<file path="src/rtl/regfile_sb.sv">
// Register file with a per-register busy scoreboard, two combinational read ports,
// and optional same-cycle write-to-read forwarding.
module regfile_sb #(
    parameter int unsigned ADDR_WIDTH = 5,
    parameter int unsigned DATA_WIDTH = 32,
    parameter bit          BYPASS     = 1'b1
) (
    input  logic                  clk,
    input  logic                  rst,
    input  logic                  wen,
    input  logic [ADDR_WIDTH-1:0] waddr,
    input  logic [DATA_WIDTH-1:0] wdata,
    input  logic                  iss_valid,
    input  logic [ADDR_WIDTH-1:0] iss_rd,
    input  logic [ADDR_WIDTH-1:0] raddr1,
    input  logic [ADDR_WIDTH-1:0] raddr2,
    output logic [DATA_WIDTH-1:0] rdata1,
    output logic [DATA_WIDTH-1:0] rdata2,
    output logic                  rbusy1,
    output logic                  rbusy2,
    output logic [ADDR_WIDTH:0]   busy_cnt
);

    localparam int unsigned       DEPTH   = 1 << ADDR_WIDTH;
    localparam logic [ADDR_WIDTH:0] CNT_ONE = {{ADDR_WIDTH{1'b0}}, 1'b1};

    logic [DATA_WIDTH-1:0] r_rf [DEPTH];
    logic [DEPTH-1:0]      r_busy;
    logic [ADDR_WIDTH:0]   r_busy_cnt;

    logic                  w_wr;
    logic                  w_iss;
    logic                  w_inc;
    logic                  w_dec;
    logic [DEPTH-1:0]      w_busy_next;
    logic                  w_hit1;
    logic                  w_hit2;

    // Issue is applied after writeback so a new producer keeps the bit set.
    always_comb begin
        w_wr        = wen && (waddr != '0);
        w_iss       = iss_valid && (iss_rd != '0);
        w_busy_next = r_busy;
        if (w_wr) begin
            w_busy_next[waddr] = 1'b0;
        end
        if (w_iss) begin
            w_busy_next[iss_rd] = 1'b1;
        end
        w_inc = w_iss && !r_busy[iss_rd];
        w_dec = w_wr && r_busy[waddr] && !(w_iss && (iss_rd == waddr));
    end

    always_ff @(posedge clk) begin
        if (rst) begin
            for (int i = 0; i < int'(DEPTH); i++) begin
                r_rf[i] <= '0;
            end
            r_busy     <= '0;
            r_busy_cnt <= '0;
        end else begin
            if (w_wr) begin
                r_rf[waddr] <= wdata;
            end
            r_busy <= w_busy_next;
            case ({w_inc, w_dec})
                2'b10:   r_busy_cnt <= r_busy_cnt + CNT_ONE;
                2'b01:   r_busy_cnt <= r_busy_cnt - CNT_ONE;
                default: r_busy_cnt <= r_busy_cnt;
            endcase
        end
    end

    always_comb begin
        w_hit1 = BYPASS && wen && (waddr == raddr1) && (raddr1 != '0);
        w_hit2 = BYPASS && wen && (waddr == raddr2) && (raddr2 != '0);

        rdata1 = '0;
        if (raddr1 != '0) begin
            rdata1 = w_hit1 ? wdata : r_rf[raddr1];
        end
        rdata2 = '0;
        if (raddr2 != '0) begin
            rdata2 = w_hit2 ? wdata : r_rf[raddr2];
        end

        rbusy1   = r_busy[raddr1] && !w_hit1;
        rbusy2   = r_busy[raddr2] && !w_hit2;
        busy_cnt = r_busy_cnt;
    end

endmodule

</file>
<file path="config.mk">
export PLATFORM = asap7
export DESIGN_NAME = regfile_sb
export DESIGN_NICKNAME = d
export VERILOG_FILES = /design/src/rtl/regfile_sb.sv
export SDC_FILE = /design/constraint.sdc
export NUM_CORES = 2
export LEC_CHECK = 0
export ABC_AREA = 1
export BUFFER_PORTS_ARGS = -buffer_cell BUFx2_ASAP7_75t_R
export CAP_MARGIN = 0
export CORE_ASPECT_RATIO = 1.5
export CORE_MARGIN = 2
export CORE_UTILIZATION = 55
export CORNER = TC
export DETAILED_ROUTE_END_ITERATION = 12
export PLACE_DENSITY_LB_ADDON = 0.1
export SETUP_SLACK_MARGIN = 5.0
export SYNTH_ARGS = -nofsm -noshare
export SYNTH_HDL_FRONTEND = slang
export SYNTH_SLANG_ARGS = --single-unit
</file>
<file path="constraint.sdc">
# times in ps, capacitances in fF
create_clock -name clk -period 430 [get_ports clk]
set_input_delay 0 -clock clk [delete_from_list [all_inputs] [get_ports clk]]
set_output_delay 0 -clock clk [all_outputs]
set_load 1 [all_outputs]
</file>
==> run_results.csv <==
group,metric,value,unit
status,outcome,"complete, but fails checks",
status,failing_checks,"setup timing",
clock_network,htree_levels,2,
floorplanning,boundaryPins,128,
floorplanning,fp.dieH,51.8,microns
power_and_ir_drop,power.share.combinational,15.2,%
power_and_ir_drop,pwr-share-clk,39.3,%
worst_hold_path,min-delay-start,"wdata[16]",
worst_setup_path,critical_path_arrival,431,ps
power_and_ir_drop,cell_internal_pwr,4.65,mW
clock_network,clock-root-buffer,"BUFx16f",
placement,finalWeightedCongestion,0.629,
logic_synthesis,syn-instance-count,6681,
global_routing,via_count_of_the_first_global_routing_pass,60822,
route,routed-wl-m3,15400,microns
sta,finalMaxSlewViolations,0,
clock_network,ctsLongestPathBuffers,3,
power_and_ir_drop,max-vdd-ir-drop,6.49,mV
power_and_ir_drop,p_sw,1.67,mW
global_routing,grt_overflow,0,
global_routing,globalRouteTotalUtil,19.6,%
sta,holdWs,12.0,ps
sta,finalSetupViolCount,1,
clock_network,clk-insertion-delay-late,101,ps
placement,port-buffer-count,127,
logic_synthesis,synth_area,838,sq um
worst_hold_path,min_to,"r_rf[7][16]",
placement,detailed_place_hpwl,18500,microns
final_layout,fraction_of_layout_instances_using_a_drive_strength_above_1,24.5,%
global_routing,grt_first_pass_wirelength,42900,microns
logic_synthesis,avg_cell_area_syn,0.125,sq um
logic_synthesis,async_set_reset_flop_share_out_of_synthesis,0,%
clock_network,cts_tree,"done",
worst_setup_path,rrSetupSlack,28,ps
logic_synthesis,synth_ff_type,"DFFHQNx1",
worst_setup_path,critical_path_s_largest_stage_delay,69,ps
worst_setup_path,crit_path_start,"raddr1[0]",
clock_network,cts.reportedPaths.clkPinSlew,17,ps
logic_synthesis,seq_area_frac_synth,35.8,%
sta,period_needed,431,ps
route,remaining_drc_errors,0,
worst_setup_path,critPathRequiredTime,430,ps
floorplanning,die-area,1860,sq um
power_and_ir_drop,powerDensity,7220,nW/um^2
floorplanning,initial_utilization,55.4,%
flow_run,cap_violations,0,
sta,pnr_worst_setup_slack,-1.39,ps
route,vias_per_cell,10.3,
global_routing,globalRoutem2Util,40.6,%
route,drt-pass1-iter-count,6,
sta,rsz0062_at_grt,"true",
sta,timing.final.crit_share,100,%
sta,fmax,2320,MHz
logic_synthesis,mappedNetlistNets,6738,
clock_network,tritoncts.num_buffers,53,
power_and_ir_drop,standby_leakage_power,743,nW
floorplanning,die_x,35.9,microns
logic_synthesis,yosysWarningCount,1,
global_routing,grt_max_degree,144,
logic_synthesis,yosys.cell_types.count,43,
sta,worst_clock_skew,6.38,ps
power_and_ir_drop,netSwitchingFraction,26.5,%
worst_setup_path,timing.rr.start,"r_busy[13]",
global_routing,grt_util_m4,8.11,%
power_and_ir_drop,power.share.sequential,45.5,%
sta,slew-limit-headroom,9.33,%
global_routing,grtUsagem3,41.0,%
worst_setup_path,critical_path_peak_fanout,143,
worst_setup_path,reg2reg_depth,13,
worst_setup_path,critPathBufInv,4,
final_layout,num_antenna_cells,0,
final_layout,layout.nets,6628,
route,wl_m4,5540,microns
final_layout,area_added_between_synthesis_and_finish,4.54,%
worst_setup_path,cp-end-kind,"output port",
worst_hold_path,holdPathStages,4,
route,routed-via-count,72316,
placement,pre_cts_ws,19.8,ps
route,detail_route.wirelength,31800,microns
clock_network,cts.sinks,1029,
worst_setup_path,critical_path.cell_chain,"BUFx8 > INVx8 > NOR2x2 > BUFx24 > AO22x2 > OA21x2 > OR3x1 > AO21x1 > AO32x1 > BUFx2",
floorplanning,coreArea,1510,sq um
logic_synthesis,synth-seq-cells,1029,
worst_hold_path,timing.hold.worst.class,"primary input to flip-flop",
sta,finalHoldViolations,0,
route,wl_per_cell,4.51,microns
sta,total_negative_setup_slack,-1.39,ps
worst_setup_path,timing.critical_path.slowest_stage_cell,"AO22x2",
worst_setup_path,path_class,"primary input to output port",
route,detail-route-antenna-nets,0,
route,m2Wirelength,9210,microns
worst_setup_path,setup.worst_path.start_class,"primary input",
route,dr.first_iter.drc_count,1914,
sta,worstMarginPinSlew,290,ps
worst_setup_path,cpLargestDelayFamily,"compound AO/OA/AOI/OAI gates",
global_routing,grt_most_used_layer,"M3",
power_and_ir_drop,design_power_total,6.33,mW
worst_setup_path,reg2reg_to,"busy_cnt[5]",
floorplanning,placement_rows,176,
## flip-flops by register name, summed over array words and instances, names as in the netlist
signal    count
busy_cnt      6
r_busy       31
r_rf        992
## cells in the final DEF, fill, tap and decap left out, types with 3 or more instances in the layout
cell type	synthesis	routed
BUFx10	0	20
BUFx2	670	285
NOR2x2	12	13
AOI21x1	79	79
NAND2x1	154	154
BUFx6f	8	62
INVx8	0	4
BUFx24	0	51
OA21x2	761	761
BUFx4f	5	9
AOI22x1	6	6
INVx4	3	7
OAI21x1	127	127
NOR3x1	4	4
DFFHQNx1	1029	1029
NAND3x1	7	7
BUFx3	8	172
AOI221x1	76	76
AO22x1	1040	1038
XNOR2x2	6	6
INVx1	1124	1109
AND3x1	66	66
INVx6	1	3
INVx3	0	11
NOR2x1	176	175
OR3x1	39	39
AND4x1	11	11
XOR2x2	6	6
OA211x2	132	132
OR2x2	3	3
AO21x1	664	664
OA22x2	12	12
BUFx16f	0	5
AND2x2	27	27
INVx2	4	12
AOI211x1	8	8
AO221x1	267	267
OAI22x1	50	50
AO32x1	83	83
## worst min-delay path: stages
cell and delay, ps:
BUFx2 15, BUFx2 21, BUFx2 49, AO22x1 36
## power by group through the flow
stage,logic [mW],clock network [mW],registers (mW)
detailed placement,0.905,0,2.98
CTS,0.929,2.46,2.88
global route,0.969,2.54,2.87
global placement,0.905,0,2.98
floorplan,0.679,0,2.98
finish,0.962,2.49,2.88
## how the worst max path moves through the flow
stage | cells after the start | endpoint
finish | 10 | rdata1[16]
global route | 10 | rdata1[16]
CTS | 11 | rdata1[31]
detailed placement | 11 | rdata1[31]
global placement | 15 | busy_cnt[4]
floorplan | 13 | busy_cnt[4]
## cells by family after synthesis
family,share of synthesized area [%]
buffers and inverters,12.2
DFF,35.8
xor gates and xnor gates,0.230
AOI/OAI and AO/OA,46.2
adders and majority gates,0.0400
and+or+nand+nor,5.53
## routing by layer
metal  part of all wire [%]  up-vias
M4                       17     1063
M6                     0.11       12
M5                      4.9       45
M3                       49     7802
M2                       29    39809
M1                        -    23585
M7                     0.11        -
## cell type report
type,instances,area [sq um]
clock buffers,80,27.0
clock inverters,16,2.11
fillers,8259,636
inverters,1133,50.4
multi-input cells,3825,436
flip-flops and latches,1029,300
well taps,441,12.9
repair buffers,529,47.6
## per-stage QoR
step | cells | area [sq um] | utilization (%)
finish | 7053 | 876 | 57.9
global route | 7053 | 876 | 57.9
CTS | 7051 | 875 | 57.9
detailed placement | 6798 | 835 | 55.2
global placement | 6798 | 835 | 55.2
floorplan | 6681 | 838 | -
## synth_stat cells, types with 2 or more instances
| cell type | instances | area (sq um) |
|---|---|---|
| AO221x1 | 267 | 38.9 |
| AND5x1 | 2 | 0.233 |
| AOI211x1 | 8 | 1.40 |
| NAND3x1 | 7 | 1.12 |
| OA21x2 | 761 | 77.7 |
| AO22x1 | 1040 | 136 |
| XOR2x2 | 6 | 0.962 |
| AND2x2 | 27 | 2.36 |
| NOR2x1 | 176 | 15.4 |
| AO21x1 | 664 | 58.1 |
| BUFx2 | 670 | 48.8 |
| DFFHQNx1 | 1029 | 300 |
| OA211x2 | 132 | 15.4 |
| BUFx3 | 8 | 0.700 |
| INVx1 | 1124 | 49.2 |
| NAND2x1 | 154 | 13.5 |
| OAI22x1 | 50 | 7.29 |
| INVx2 | 4 | 0.233 |
| NOR3x1 | 4 | 0.642 |
| OR3x1 | 39 | 3.41 |
| BUFx4f | 5 | 0.583 |
| BUFx12f | 3 | 0.787 |
| AND2x4 | 2 | 0.292 |
| AND3x1 | 66 | 5.77 |
| INVx4 | 3 | 0.262 |
| AOI21x1 | 79 | 9.21 |
| AOI221x1 | 76 | 15.5 |
| OA22x2 | 12 | 1.75 |
| NOR2x2 | 12 | 1.75 |
| OR2x2 | 3 | 0.262 |
| AOI22x1 | 6 | 0.875 |
| AND4x1 | 11 | 1.12 |
| OAI21x1 | 127 | 14.8 |
| XNOR2x2 | 6 | 0.962 |
| BUFx6f | 8 | 1.17 |
| AO32x1 | 83 | 9.68 |
## what timing repair did
item | 4_1_cts | 5_1_grt
hold endpoints to repair | 1028 | 0
hold buffers | 157 | 0
setup endpoints to repair | 0 | 6
resized for setup | 0 | 8
setup buffers | 0 | 2
No activity file was read; power rests on OpenSTA's default activity.
